**src/rtl/trace_release_queue.sv**
```systemverilog
// Timestamp-gated trace release queue: buffers parsed trace entries in a FIFO and
// releases each one to the request path once the cycle counter reaches its time.
package trace_release_queue_pkg;
    typedef enum logic [1:0] {NOP = 2'd0, READ = 2'd1, WRITE = 2'd2, FETCH = 2'd3} parsed_op_t;
endpackage

// state | meaning
// EMPTY | output register free, out_valid=0, fields cleared
// HOLD  | released entry presented, fields stable until out_ready
module trace_release_queue
    import trace_release_queue_pkg::*;
#(
    parameter int ADDRESS_WIDTH = 33,
    parameter int TIME_WIDTH    = 64,
    parameter int DEPTH         = 8,
    parameter int STAT_WIDTH    = 32
) (
    input  logic                     clk,
    input  logic                     rst_n,
    input  logic                     in_valid,
    output logic                     in_ready,
    input  logic [TIME_WIDTH-1:0]    in_time,
    input  parsed_op_t               in_op,
    input  logic [ADDRESS_WIDTH-1:0] in_address,
    input  logic                     skip_idle,
    output logic                     out_valid,
    input  logic                     out_ready,
    output parsed_op_t               opcode,
    output logic [ADDRESS_WIDTH-1:0] address,
    output logic [TIME_WIDTH-1:0]    out_time,
    output logic                     out_late,
    output logic [TIME_WIDTH-1:0]    cycle_count,
    output logic [$clog2(DEPTH):0]   occupancy,
    output logic                     order_err,
    output logic [STAT_WIDTH-1:0]    stall_cycles
);
    localparam int PW = $clog2(DEPTH);
    localparam int OW = PW + 1;

    typedef enum logic {EMPTY = 1'b0, HOLD = 1'b1} state_t;

    logic [TIME_WIDTH-1:0]    mem_time [DEPTH];
    parsed_op_t               mem_op   [DEPTH];
    logic [ADDRESS_WIDTH-1:0] mem_addr [DEPTH];

    state_t                state_q;
    logic [PW-1:0]         wr_ptr, rd_ptr;
    logic [OW-1:0]         count_q;
    logic [TIME_WIDTH-1:0] last_time;

    logic                  push, pop, fifo_ne, head_due, fast_fwd;
    logic [TIME_WIDTH-1:0] head_time, cycle_next;
    logic [TIME_WIDTH:0]   cycle_inc;

    assign occupancy = count_q;
    assign in_ready  = (count_q != OW'(DEPTH));
    assign out_valid = (state_q == HOLD);
    assign push      = in_valid && in_ready;
    assign fifo_ne   = (count_q != '0);
    assign head_time = mem_time[rd_ptr];
    assign head_due  = fifo_ne && (head_time <= cycle_count);
    assign pop       = head_due && (!out_valid || out_ready);

    // Widened increment so the fast-forward compare cannot wrap at the top of the range.
    assign cycle_inc  = {1'b0, cycle_count} + 1'b1;
    assign fast_fwd   = skip_idle && !out_valid && fifo_ne && ({1'b0, head_time} > cycle_inc);
    assign cycle_next = (&cycle_count) ? cycle_count :
                        fast_fwd       ? head_time   : cycle_inc[TIME_WIDTH-1:0];

    always_ff @(posedge clk) begin
        if (push) begin
            mem_time[wr_ptr] <= in_time;
            mem_op[wr_ptr]   <= in_op;
            mem_addr[wr_ptr] <= in_address;
        end
    end

    always_ff @(posedge clk) begin
        if (!rst_n) begin
            state_q      <= EMPTY;
            wr_ptr       <= '0;
            rd_ptr       <= '0;
            count_q      <= '0;
            cycle_count  <= '0;
            last_time    <= '0;
            order_err    <= 1'b0;
            stall_cycles <= '0;
            opcode       <= NOP;
            address      <= '0;
            out_time     <= '0;
            out_late     <= 1'b0;
        end else begin
            cycle_count <= cycle_next;

            if (push) begin
                wr_ptr    <= wr_ptr + PW'(1);
                last_time <= in_time;
                if (in_time < last_time)
                    order_err <= 1'b1;
            end
            if (pop)
                rd_ptr <= rd_ptr + PW'(1);
            if (push && !pop)
                count_q <= count_q + OW'(1);
            else if (!push && pop)
                count_q <= count_q - OW'(1);

            if (out_valid && !out_ready && !(&stall_cycles))
                stall_cycles <= stall_cycles + STAT_WIDTH'(1);

            case (state_q)
                EMPTY, HOLD: begin
                    if (pop) begin
                        state_q  <= HOLD;
                        opcode   <= mem_op[rd_ptr];
                        address  <= mem_addr[rd_ptr];
                        out_time <= head_time;
                        out_late <= (cycle_count > head_time);
                    end else if (state_q == HOLD && out_ready) begin
                        state_q  <= EMPTY;
                        opcode   <= NOP;
                        address  <= '0;
                        out_time <= '0;
                        out_late <= 1'b0;
                    end
                end
                default: state_q <= EMPTY;
            endcase
        end
    end
endmodule

```
**config.mk**
```make
export PLATFORM = ihp-sg13g2
export DESIGN_NAME = trace_release_queue
export DESIGN_NICKNAME = d
export VERILOG_FILES = /design/src/rtl/trace_release_queue.sv
export SDC_FILE = /design/constraint.sdc
export NUM_CORES = 1
export LEC_CHECK = 0
export BUFFER_PORTS_ARGS = -buffer_cell sg13g2_buf_2
export CAP_MARGIN = 20
export CELL_PAD_IN_SITES_DETAIL_PLACEMENT = 1
export CELL_PAD_IN_SITES_GLOBAL_PLACEMENT = 2
export CORE_MARGIN = 20
export CORE_UTILIZATION = 45
export DETAILED_ROUTE_END_ITERATION = 8
export GPL_TIMING_DRIVEN = 0
export PLACE_DENSITY = 0.83
export SETUP_SLACK_MARGIN = 0.15
export SLEW_MARGIN = 20
export SYNTH_ARGS = -nofsm -noshare
export SYNTH_HDL_FRONTEND = slang
export SYNTH_SLANG_ARGS = --single-unit
```
**constraint.sdc**
```tcl
create_clock -name clk -period 3.3 [get_ports clk]
set_input_delay 0.66 -clock clk [delete_from_list [all_inputs] [get_ports clk]]
set_output_delay 0.66 -clock clk [all_outputs]
set_load 0.02 [all_outputs]
```
Yosys cells after proc, flatten, opt, wreduce, memory -nomap -nowiden. Memory sizes are Yosys's and may differ from the RTL's. A register that Yosys moved wholly into a read port is not among the register bits. Cells that the tools add are included.

Magnitude comparators: 4. Multiplexer cells: 20. Equal/unequal tests: 1. Reductions and logical operators: 23. Add/sub/neg operators: 6.

Operator list (count): 64-bit 2-to-1 mux (3); 33-bit 2-to-1 mux (2); 64-bit by 1-bit adder with 65-bit output (second input constant) (1); 64-bit by 65-bit greater-than comparator with 1-bit output (1); 64-bit greater-than comparator (1); 64-bit less-or-equal comparator (1); 64-bit less-than comparator (1); 64-bit AND reduction (1); 32-bit by 1-bit adder with 32-bit output (second input constant) (1); 32-bit AND reduction (1); 3-bit 2-to-1 mux (6); 1-bit logical AND (11); 4-bit 2-to-1 mux (2); 3-bit by 1-bit adder with 3-bit output (second input constant) (2); 1-bit logical NOT (5); 1-bit 2-to-1 mux (5); 4-bit by 1-bit adder with 4-bit output (second input constant) (1); 2-bit 2-to-1 mux (2); 4-bit inequality test (second input constant) (1); 2-bit nonzero test (2); 4-bit nonzero test (1); 4-bit by 1-bit subtractor with 4-bit output (second input constant) (1); 2-bit AND reduction (1); 1-bit logical OR (1).

Memories: 3. Logic and storage cells: 69. Bits of input ports: 104. RAM bits: 792. Flip-flop bits (word level): 272. Output and inout port bits: 203.

Memory list: mem_time (depth 8, bits a word 64, rd ports 1, clocked after memory_dff 1, write ports 1, line 42) `logic [TIME_WIDTH-1:0] mem_time [DEPTH];`; mem_addr (depth 8, bits a word 33, rd ports 1, clocked after memory_dff 1, write ports 1, line 44) `logic [ADDRESS_WIDTH-1:0] mem_addr [DEPTH];`; mem_op (depth 8, bits a word 2, rd ports 1, clocked after memory_dff 1, write ports 1, line 43) `parsed_op_t mem_op [DEPTH];`.

Longest topological paths before layout. Gate-level depths: netlist of the first run.

Depth after elaboration: 6. Gate-level depth with buffers: 22. Gate-level depth less buffers: 12.

Least setup slack after synthesis of the first run. OpenSTA, ideal clock, no wires.

Path type: register to register. Start: register cycle_count[11]. End: register cycle_count[29]. Data arrival time: 2613 ps. Path buffers: 9. Stages on the path, launching flop included: 22. Data required time: 3172 ps. Library setup time: 128 ps. Path slack: 559 ps. Period minus slack after synthesis: 2741 ps. Cell sequence: dfrbpq_1 > buf_16 > and4_1 > buf_8 > nand4_1 > buf_4 > buf_16 > or4_1 > buf_4 > or2_1 > buf_2 > nor3_1 > xor2_1 > nand4_1 > nor4_2 > nand4_1 > nand3_1 > buf_4 > buf_16 > buf_16 > mux2_2 > a21oi_2.

Longest elaborated chain between the ends: 4. Elaborated cells between the ends (all ways): 5. Those cells by class: add/sub: 1; order compare: 1; mux: 1; reduce/logical: 2.

RTL lines: start: declaration (line 32) `output logic [TIME_WIDTH-1:0] cycle_count,`; start signal: assignment (line 93) `cycle_count <= cycle_next;`; 64-bit by 1-bit adder with 65-bit output (line 65) `assign cycle_inc = {1'b0, cycle_count} + 1'b1;`; 64-bit by 65-bit greater-than comparator with 1-bit output (line 66) `assign fast_fwd = skip_idle && !out_valid && fifo_ne && ({1'b0, head_time} > cycle_inc);`; 1-bit logical AND (line 66); 64-bit 2-to-1 mux (line 68) `fast_fwd ? head_time : cycle_inc[TIME_WIDTH-1:0];`.

Several ways; a longest one is shown, not always the timed one. A chain may end at the register's enable or synchronous reset.

Final worst setup path of the first run.
Start: register cycle_count[11]. End: register cycle_count[2].

Same word-level chain as after synthesis.

==> summary.md, run 1 <==
| Metric | Value |
|---|---|
| Status | complete, but fails checks |
| Failing checks | max-fanout violations, negative setup slack |
| Port buffer count | 243 |
| Int Pwr | 31.7 mW |
| Antenna violations before repair | 3 |
| Tap Count | 0 |
| Post-route Metal2 wirelength | 134000 um |
| Vias in the first global route | 42100 |
| Critical Path Fanout Max | 8 |
| Metal3 wire length | 129000 um |
| Worst EP arrival | 4.06 ns |
| Die extent in y | 510 um |
| Drt drc | 0 |
| Skew final | roughly 0.02 ns |
| Max-fanout violation count | 1 |
| Final wirelength | approximately 270000 um |
| Worst hold endpoint | mem_time[5][10] |
| Worst-path clk slew | about 0.030 ns |
| First-pass GRT wire length | 375000 um |
| Tightest Pin Transition | between 0.6 and 0.7 ns |
| Worst r2r src | cycle_count[11] |
| Maximum buffer depth of the clock tree | 4 |
| Largest net degree at the start of global routing | 17 |
| TritonCTS clock tree | done |
| Core box area | 0.218 sq mm |
| HP Start | mem_time[5][10] |
| I/O Pins | 307 |
| Commonest non-fill, non-tap cell in the layout | tiehi |
| Clock Sinks | approximately 1100 |
| Wirelength per Cell | ~41 um |
| Total global routing overflow | 0 |
| Final worst slack | -0.479 ns |
| Worst hold slack | 0.283 ns |
| Critical Path Start Type | register |
| Root Buffer | buf_16 |
| Routed Antenna Nets | 0 |
| Initial DRC Count | 1879 |
| R2r worst-path depth | 30 |
| Clock Power Share | 0.321 |
| Std cell rows | about 120 |
| Placed cell count | 6197 |
| Pwr per Cell Area | 311 mW/mm^2 |
| Crit. End Element | register |
| Final Hold Vio Count | 0 |
| Fin area | 0.126 sq mm |
| CP peak stage delay | about 0.28 ns |
| Die area | around 0.26 sq mm |
| Post-Syn Instances | 4611 |
| Top_reg_cell synth | dfrbpq_1 |
| Syn avg cell area | approximately 22 sq um |
| Number of max-cap violations | 0 |
| Most frequent CP cell | buf_16 |
| LEAKAGE | 6180 nW |
| Worst-Skew Late Latency | approximately 0.43 ns |
| Post-synthesis sequential area ratio | 0.525 |
| Mean number of vias per cell | ~6.0 |
| Final #Nets | about 6700 |
| Netlist cell types | 38 |
| Worst Path Required | 3.58 ns |
| Layout fillers | approximately 13000 |
| Worst Hold Class | reg2reg |
| Slew headroom | 0.759 |
| Max VDD drop | 7910 uV |
| CP max stage cell | nand4_1 |
| Final worst path period share | 1.15 |
| Seq cells post-synth | 1067 |
| Min cycle time layout | 3.78 ns |
| DP Area | 0.111 sq mm |
| DP HPWL | 213000 um |
| FMAX | between 0.2 and 0.3 GHz |
| Final GP Congestion | 0.479 |
| Share of layout cells above drive strength 1 | 0.150 |
| Switching portion of total power | 0.194 |
| Vias | 39300 |
| Post-Syn Area | 0.0995 sq mm |
| Reg-to-reg endpoint | cycle_count[2] |
| Sequential power share | 0.536 |
| Routed wl Metal4 | 7310 um |
| Leading cell types in the layout, fill and taps excluded | 1067 x tiehi, 1055 x dfrbpq_1, 869 x mux2_1 |
| Hold depth | 2 |
| GRT Overall Usage | 0.131 |
| Sw power | 7.63 mW |
| Final setup fails | between 150 and 200 |
| Die X | between 500 and 600 um |
| RSZ-0062 raised after global routing | true |
| Number of buffers created by CTS | between 150 and 200 |
| Pre-antenna DRT Iters | 5 |
| CP Class | reg2reg |
| H-tree depth | 5 |
| Synth warnings | 1 |
| Starting density of the core | 0.456 |
| Flop2flop setup slack | -0.48 ns |
| Gate power share | 0.142 |
| Post-Layout Cell Count | 6570 |
| Area grow syn2layout | 26.8% |
| Setup TNS | -43.53 ns |
| Post-CTS Hold Fix Bufs | 0 |
| Slew Viols, Final | 0 |
## what timing repair did
action / in CTS / in global routing
setup endpoints to repair: 175 / 209
cloned: 0 / 0
setup buffers: 134 / 47
resized for setup: 433 / 84
pin swaps: 66 / 51
hold endpoints to repair: 0 / 0
## worst max-delay path, delay by kind of cell, from the launching register on
family	cells	cell delay (ns)
muxes	1	0.16
xor gates and xnor gates	1	0.06
AOI/OAI and AO/OA	2	0.21
and+or+nand+nor	8	1.44
DFF	1	0.20
buffers and inverters	18	1.59
## metrics by stage
| stage | setup slack [ns] | util | total power [mW] |
|---|---|---|---|
| 2_1_floorplan | 0.559 | - | 24.5 |
| 3_3_place_gp | -0.814 | 0.501 | 25.9 |
| 3_5_place_dp | -3.46 | 0.510 | 26.2 |
| 4_1_cts | -0.328 | 0.572 | 39.1 |
| 5_1_grt | -0.600 | 0.578 | 40.4 |
| 6_report | -0.479 | 0.578 | 39.3 |
## cell families after synthesis
logic type | synth area share
and+or+nand+nor | 0.0842
AOI/OAI and AO/OA | 0.0515
DFF | 0.525
xor gates and xnor gates | 0.0296
buffers and inverters | 0.0684
muxes | 0.241
other | 0.0000729
## flip-flops by register name, indices dropped and copies added (netlist names), named ones only
register and flops:
rd_ptr 3, wr_ptr 3, address 33, mem_op 16
last_time 64, out_valid 1, stall_cycles 32, opcode 2
mem_addr 264, mem_time 512, out_time 64, cycle_count 64
occupancy 4, out_late 1, order_err 1
## cell type report
| type | count | area [sq um] | share of cell area |
|---|---|---|---|
| sequential | 1067 | 52300 | 0.414 |
| buffer | 527 | 6570 | 0.0521 |
| inverter | 236 | 1290 | 0.0102 |
| tie | 1067 | 7740 | 0.0614 |
| multi-input combinational | 2780 | 40800 | 0.323 |
| clock buffer | 190 | 8620 | 0.0683 |
| timing repair buffer | 701 | 8860 | 0.0702 |
| antenna | 2 | 10.9 | 0.0000863 |
## worst max-delay path by stage
stage	cells past startpoint	to	from	slack, ns
after floorplan	21	cycle_count[29]	cycle_count[11]	0.56
after global placement	21	cycle_count[62]	cycle_count[11]	-0.81
after detailed placement	25	cycle_count[34]	register	-3.46
after CTS	24	cycle_count[34]	cycle_count[9]	-0.33
after global routing	30	cycle_count[2]	cycle_count[9]	-0.60
final	30	cycle_count[2]	cycle_count[11]	-0.48
## per-layer routing
metal / global-route usage / vias up / share of wire
Metal1: - / 19900 / -
Metal2: 0.295 / 18700 / 0.49
Metal3: 0.229 / 669 / 0.48
Metal4: 0.00571 / 6 / 0.027
Metal5: 0 / - / 0.00031
## power by group through the flow
stage | combinational [mW] | clock (mW) | sequential (mW)
2_1_floorplan | 3.55 | 0 | 21.0
3_3_place_gp | 4.76 | 0 | 21.1
3_5_place_dp | 4.97 | 0 | 21.2
4_1_cts | 5.43 | 12.6 | 21.1
5_1_grt | 6.02 | 13.1 | 21.2
6_report | 5.59 | 12.6 | 21.1
## synthesized netlist by cell type (29+ instances only)
cell type,instances,share of area
dfrbpq_1,1067,0.53
mux2_1,886,0.16
nand2_1,378,0.028
buf_1,357,0.026
o21ai_1,247,0.023
inv_1,235,0.013
mux4_1,182,0.070
xnor2_1,169,0.025
nor2_1,143,0.010
a21oi_1,134,0.012
buf_2,67,0.0061
nand2b_1,58,0.0053
nand4_1,58,0.0063
nor2b_1,56,0.0051
a21oi_2,53,0.0077
nand3_1,50,0.0046
mux2_2,49,0.0098
buf_8,47,0.011
nor3_1,44,0.0040
buf_4,43,0.0063
and2_1,35,0.0032
nor4_1,34,0.0037
xor2_1,34,0.0050
a22oi_1,29,0.0032
No activity file was read; power rests on OpenSTA's default activity.
==> inputs of run 2 (changes only) <==
Settings changed: GPL_TIMING_DRIVEN 0 to 1.
==> summary.md, run 2 (synthesized netlist as in run 1, its figures left out) <==
| Metric | Value |
|---|---|
| Die X | 510 um (unchanged) |
| Vias in the first global route | 40400 (was 42100) |
| First-pass GRT wire length | 327000 um (was 375000 um) |
| Setup TNS | 0 ns (was -43.53 ns) |
| Slew Viols, Final | 0 (unchanged) |
| Routed Antenna Nets | 0 (unchanged) |
| Mean number of vias per cell | 5.92 (was 5.98) |
| I/O Pins | 307 (unchanged) |
| Post-CTS Hold Fix Bufs | 0 (unchanged) |
| GRT Overall Usage | 0.109 (was 0.131) |
| CP Class | reg2reg (unchanged) |
| Share of layout cells above drive strength 1 | 0.134 (was 0.150) |
| Dpl ws | -0.272 ns (was -3.46 ns) |
| Final setup fails | 0 (was 173) |
| Fin area | 0.119 sq mm (was 0.126 sq mm) |
| Crit. End Element | register (unchanged) |
| Worst hold endpoint | mem_time[7][7] (was mem_time[5][10]) |
| Antenna violations before repair | 3 (unchanged) |
| Max VDD drop | 8520 uV (was 7910 uV) |
| Starting density of the core | 0.456 (unchanged) |
| Slew headroom | 0.699 (was 0.759) |
| Failing checks | max-fanout violations (was max-fanout violations, negative setup slack) |
| Tightest Pin Transition | 0.754 ns (was 0.605 ns) |
| Final wirelength | 226000 um (was 271000 um) |
| Leading cell types in the layout, fill and taps excluded | 1067 x tiehi, 1064 x dfrbpq_1, 853 x mux2_1 (was 1067 x tiehi, 1055 x dfrbpq_1, 869 x mux2_1) |
| FMAX | 0.327 GHz (was 0.265 GHz) |
| Final #Nets | 6372 (was 6667) |
| Std cell rows | 123 (unchanged) |
| Initial DRC Count | 1745 (was 1879) |
| Drt drc | 0 (unchanged) |
| Worst EP arrival | 3.35 ns (was 4.06 ns) |
| Final worst path period share | 0.928 (was 1.15) |
| Largest net degree at the start of global routing | 17 (unchanged) |
| Critical Path Start Type | register (unchanged) |
| R2r worst-path depth | 19 (was 30) |
| Max-fanout violation count | 1 (unchanged) |
| Die extent in y | 510 um (unchanged) |
| H-tree depth | 5 (unchanged) |
| Final worst slack | 0.239 ns (was -0.479 ns) |
| Clock Sinks | 1067 (unchanged) |
| Tap Count | 0 (unchanged) |
| Reg-to-reg endpoint | cycle_count[32] (was cycle_count[2]) |
| Number of max-cap violations | 0 (unchanged) |
| Commonest non-fill, non-tap cell in the layout | tiehi (unchanged) |
| Worst-path clk slew | 0.02 ns (was 0.03 ns) |
| Total global routing overflow | 0 (unchanged) |
| Flop2flop setup slack | 0.24 ns (was -0.48 ns) |
| Regs by FF count | mem_time x512, mem_addr x264 (unchanged) |
| Number of buffers created by CTS | 183 (unchanged) |
| TritonCTS clock tree | done (unchanged) |
| Worst-Skew Late Latency | 0.42 ns (was 0.43 ns) |
| Vias | 37100 (was 39300) |
| Worst Path Required | 3.59 ns (was 3.58 ns) |
| LEAKAGE | 6480 nW (was 6180 nW) |
| Port buffer count | 306 (was 243) |
| Final Hold Vio Count | 0 (unchanged) |
| Pwr per Cell Area | 323 mW/mm^2 (was 311 mW/mm^2) |
| Critical Path Fanout Max | 8 (unchanged) |
| RSZ-0062 raised after global routing | true (unchanged) |
| Root Buffer | buf_16 (unchanged) |
| Maximum buffer depth of the clock tree | 4 (unchanged) |
| Worst Hold Class | reg2reg (unchanged) |
| Hold depth | 2 (unchanged) |
| Core box area | 0.218 sq mm (unchanged) |
| Skew final | 0.0164 ns (was 0.0197 ns) |
| Area grow syn2layout | 19.8% (was 26.8%) |
| Tot Pwr | 38.5 mW (was 39.3 mW) |
| Register with the most flip-flops | mem_time (unchanged) |
| Wirelength per Cell | 36.0 um (was 41.2 um) |
| HP Start | mem_time[7][7] (was mem_time[5][10]) |
| DP Area | 0.109 sq mm (was 0.111 sq mm) |
| DP HPWL | 176000 um (was 213000 um) |
| Die area | 0.260 sq mm (unchanged) |
| Status | complete, but fails checks (unchanged) |
| Max reg flops | 512 (unchanged) |
| Min cycle time layout | 3.06 ns (was 3.78 ns) |
| Layout fillers | 13200 (was 12900) |
| Pre-antenna DRT Iters | 5 (unchanged) |
| Final GP Congestion | 0.492 (was 0.479) |
==> run 2: where the power goes <==
part	internal (mW)	total [mW]	switching, mW
Sequential	20.3	21.1	0.794
Clock	8.34	12.5	4.15
Combinational	2.53	4.90	2.37
==> run 2: worst max-delay path, stage by stage (launching register included) <==
cell	delay, ns
dfrbpq_2	0.20
buf_16	0.10
buf_8	0.09
buf_4	0.11
buf_2	0.12
mux4_1	0.35
nor2_2	0.13
a21oi_1	0.12
and3_1	0.14
a221oi_1	0.16
a221oi_1	0.21
o21ai_1	0.13
a221oi_1	0.22
buf_1	0.12
nand3_1	0.14
buf_8	0.15
buf_2	0.10
buf_2	0.10
mux2_2	0.16
a21oi_2	0.07
==> run 2: metrics by stage <==
stage / instances / utilization / hold WS, ns
2_1_floorplan: 5677 / - / 0.262
3_3_place_gp: 5988 / 0.499 / 0.271
3_5_place_dp: 5989 / 0.499 / 0.278
4_1_cts: 6206 / 0.540 / 0.285
5_1_grt: 6274 / 0.546 / 0.295
6_report: 6275 / 0.546 / 0.284
==> run 2: worst max path at each step <==
stage / from / to / slack (ns) / depth (start not counted)
3_5_place_dp: register / cycle_count[11] / -0.27 / 18
3_3_place_gp: register / cycle_count[18] / -0.12 / 17
5_1_grt: register / address[28] / 0.1 / 20
4_1_cts: register / out_time[24] / 0.15 / 19
6_report: register / cycle_count[32] / 0.24 / 19
2_1_floorplan: cycle_count[11] / cycle_count[29] / 0.56 / 21
==> run 2: final cells by class <==
| cell class | instances | area, sq um | share of cell area |
|---|---|---|---|
| Clock buffer | 189 | 8570 | 0.0719 |
| Tie cell | 1067 | 7740 | 0.0650 |
| Clock inverter | 2 | 16.3 | 0.000137 |
| Multi-Input combinational cell | 2780 | 40600 | 0.341 |
| Inverter | 236 | 1290 | 0.0108 |
| Timing Repair Buffer | 933 | 8670 | 0.0727 |
| Sequential cell | 1067 | 52300 | 0.439 |
| Antenna cell | 1 | 5.44 | 0.0000457 |
==> run 2: what timing repair did <==
item,4_1_cts,5_1_grt
pin swaps,16,45
setup buffers,26,68
gates resized for setup,37,100
hold endpoints to repair,0,0
endpoints found under the setup margin,169,168
==> run 2: metal layers <==
metal,global-route usage,share of wire,up-vias,routed length (um)
Metal2,0.258,0.52,17400,118000
Metal1,-,-,19200,-
Metal5,0,0.00010,-,23
Metal3,0.184,0.46,536,103000
Metal4,0.00161,0.020,6,4540
==> inputs of run 3 (changes only) <==
Settings changed: CORE_ASPECT_RATIO set to 1.1.
==> summary.md, run 3 (synthesized netlist as in run 1, its figures left out) <==
| Metric | Value |
|---|---|
| Antenna violations before repair | 3 (unchanged) |
| Initial DRC Count | 1685 (was 1745) |
| Slew Viols, Final | 0 (unchanged) |
| Pre-antenna DRT Iters | 5 (unchanged) |
| Final Hold Vio Count | 0 (unchanged) |
| CP max stage cell | mux4_1 (unchanged) |
| Final worst path period share | 0.946 (was 0.928) |
| Crit path buf inv count | 7 (was 8) |
| Flop2flop setup slack | 0.18 ns (was 0.24 ns) |
| Final #Nets | 6451 (was 6372) |
| Skew final | 0.0178 ns (was 0.0164 ns) |
| Routed Antenna Nets | 0 (unchanged) |
| Status | complete, but fails checks (unchanged) |
| Die X | 488 um (was 510 um) |
| CP peak stage delay | 0.27 ns (was 0.35 ns) |
| Std cell rows | 129 (was 123) |
| I/O Pins | 307 (unchanged) |
| Mean number of vias per cell | 5.86 (was 5.92) |
| Tap Count | 0 (unchanged) |
| Total global routing overflow | 0 (unchanged) |
| CP Cell Sequence | buf_16, buf_16, buf_16, buf_2, mux4_1, mux2_2, xnor2_1, mux2_1, a221oi_1, and4_1, nand4_1, nor4_2, nand4_1, nand3_1, buf_8, buf_8, buf_8, mux2_2, a21oi_2 (was buf_16, buf_8, buf_4, buf_2, mux4_1, nor2_2, a21oi_1, and3_1, a221oi_1, a221oi_1, o21ai_1, a221oi_1, buf_1, nand3_1, buf_8, buf_2, buf_2, mux2_2, a21oi_2) |
| Critical Path Fanout Max | 8 (unchanged) |
| Min cycle time layout | 3.12 ns (was 3.06 ns) |
| Area grow syn2layout | 21.2% (was 19.8%) |
| Worst hold slack | 0.280 ns (was 0.284 ns) |
| Area of the multi-input gates | 0.0406 sq mm (about the same) |
| FMAX | 0.320 GHz (was 0.327 GHz) |
| Maximum buffer depth of the clock tree | 4 (unchanged) |
| Placed cell count | 6069 (was 5989) |
| Worst Path Required | 3.58 ns (was 3.59 ns) |
| Final worst slack | 0.178 ns (was 0.239 ns) |
| Critical Path Start Type | register (unchanged) |
| LEAKAGE | 6410 nW (was 6480 nW) |
| Root Buffer | buf_16 (unchanged) |
| Final wirelength | 226000 um (about the same) |
| Fin area | 0.121 sq mm (was 0.119 sq mm) |
| Number of max-cap violations | 0 (unchanged) |
| Register with the most flip-flops | mem_time (unchanged) |
| Max reg flops | 512 (unchanged) |
| Commonest non-fill, non-tap cell in the layout | tiehi (unchanged) |
| Wirelength per Cell | 35.5 um (was 36.0 um) |
| CP Class | reg2reg (unchanged) |
| Die extent in y | 533 um (was 510 um) |
| Util after Layout | 0.552 (was 0.546) |
| Share of layout cells above drive strength 1 | 0.137 (was 0.134) |
| Core box area | 0.218 sq mm (about the same) |
| Post-CTS Hold Fix Bufs | 0 (unchanged) |
| Die area | 0.260 sq mm (about the same) |
| Final setup fails | 0 (unchanged) |
| Vias | 37200 (was 37100) |
| Crit. End Element | register (unchanged) |
| Failing checks | max-fanout violations (unchanged) |
| Clock Sinks | 1067 (unchanged) |
| Port buffer count | 306 (unchanged) |
| Worst-path clk slew | 0.02 ns (about the same) |
| H-tree depth | 5 (unchanged) |
| Sequential cell area | 0.0523 sq mm (unchanged) |
| Layout fillers | 13200 (about the same) |
| Worst EP arrival | 3.41 ns (was 3.35 ns) |
| TritonCTS clock tree | done (unchanged) |
| RSZ-0062 raised after global routing | true (unchanged) |
| Slew headroom | 0.688 (was 0.699) |
| Dpl ws | -0.365 ns (was -0.272 ns) |
| DP HPWL | 176000 um (about the same) |
| Pwr per Cell Area | 321 mW/mm^2 (was 323 mW/mm^2) |
| Regs by FF count | mem_time x512, mem_addr x264 (unchanged) |
| Worst Hold Class | reg2reg (unchanged) |
| Setup TNS | 0 ns (unchanged) |
| Max VDD drop | 4700 uV (was 8520 uV) |
| Leading cell types in the layout, fill and taps excluded | 1067 x tiehi, 1064 x dfrbpq_1, 857 x mux2_1 (was 1067 x tiehi, 1064 x dfrbpq_1, 853 x mux2_1) |
| Largest net degree at the start of global routing | 17 (unchanged) |
| Number of buffers created by CTS | 183 (unchanged) |
| DP Area | 0.110 sq mm (was 0.109 sq mm) |
| Starting density of the core | 0.456 (about the same) |
| Worst-Skew Late Latency | 0.43 ns (was 0.42 ns) |
| GRT Overall Usage | 0.109 (about the same) |
| Post-Layout Cell Count | 6353 (was 6275) |
| Tot Pwr | 38.7 mW (was 38.5 mW) |
| Tightest Pin Transition | 0.782 ns (was 0.754 ns) |
| Cell family with most CP delay | simple AND/OR/NAND/NOR gates (was compound AO/OA/AOI/OAI gates) |
| Drt drc | 0 (unchanged) |
| First-pass GRT wire length | 328000 um (was 327000 um) |
| Max-fanout violation count | 2 (was 1) |
| HP Start | mem_time[6][40] (was mem_time[7][7]) |
| Final GP Congestion | 0.497 (was 0.492) |
| Vias in the first global route | 40600 (was 40400) |
## run 3: changes by cell type in the layout (fill, tap and decap cells not counted), moves of 7 or more
cell and delta:
buf_2 -15, buf_8 +25, buf_16 +10, buf_1 +53, buf_4 +7
## run 3: layout make-up
cell class	count	share of cell area
flip-flops and latches	1067	0.434
multi-input cells	2780	0.337
repair buffers	1012	0.0830
clock buffers	190	0.0715
tie cells	1067	0.0642
inverters	236	0.0107
diodes	1	0.0000451
## run 3: power by group
group	switching (mW)	total, mW	internal (mW)
Clock	4.14	12.5	8.38
Sequential	0.776	21.1	20.3
Combinational	2.43	5.09	2.66
Total	7.35	38.7	31.4
## run 3: timing repair
action | CTS | global route
setup buffers | 44 | 49
endpoints found under the setup margin | 174 | 171
gates resized for setup | 64 | 104
pin swaps | 29 | 39
## run 3: layer usage
layer	part of all wire	up-vias	routed length, um	track usage
Metal5	0.0012	-	275	0.000377
Metal4	0.018	12	4140	0.00143
Metal3	0.45	484	102000	0.182
Metal2	0.53	17300	119000	0.259
Metal1	-	19500	-	-
## run 3: worst reg2reg max path, delay by kind of cell, from the launching register on
family	cells	stage delay (ns)
buf+inv	7	0.68
flops	1	0.21
compound gates	2	0.29
simple gates	5	0.86
xor+xnor	1	0.14
mux	4	0.82
## run 3: final timing paths
check                                  endpoint  depth (start not counted)
worst min-delay path            mem_time[6][40]                          2
worst min register to register  mem_time[6][40]                          2
worst max-delay path            cycle_count[61]                         19
worst max register to register  cycle_count[61]                         19
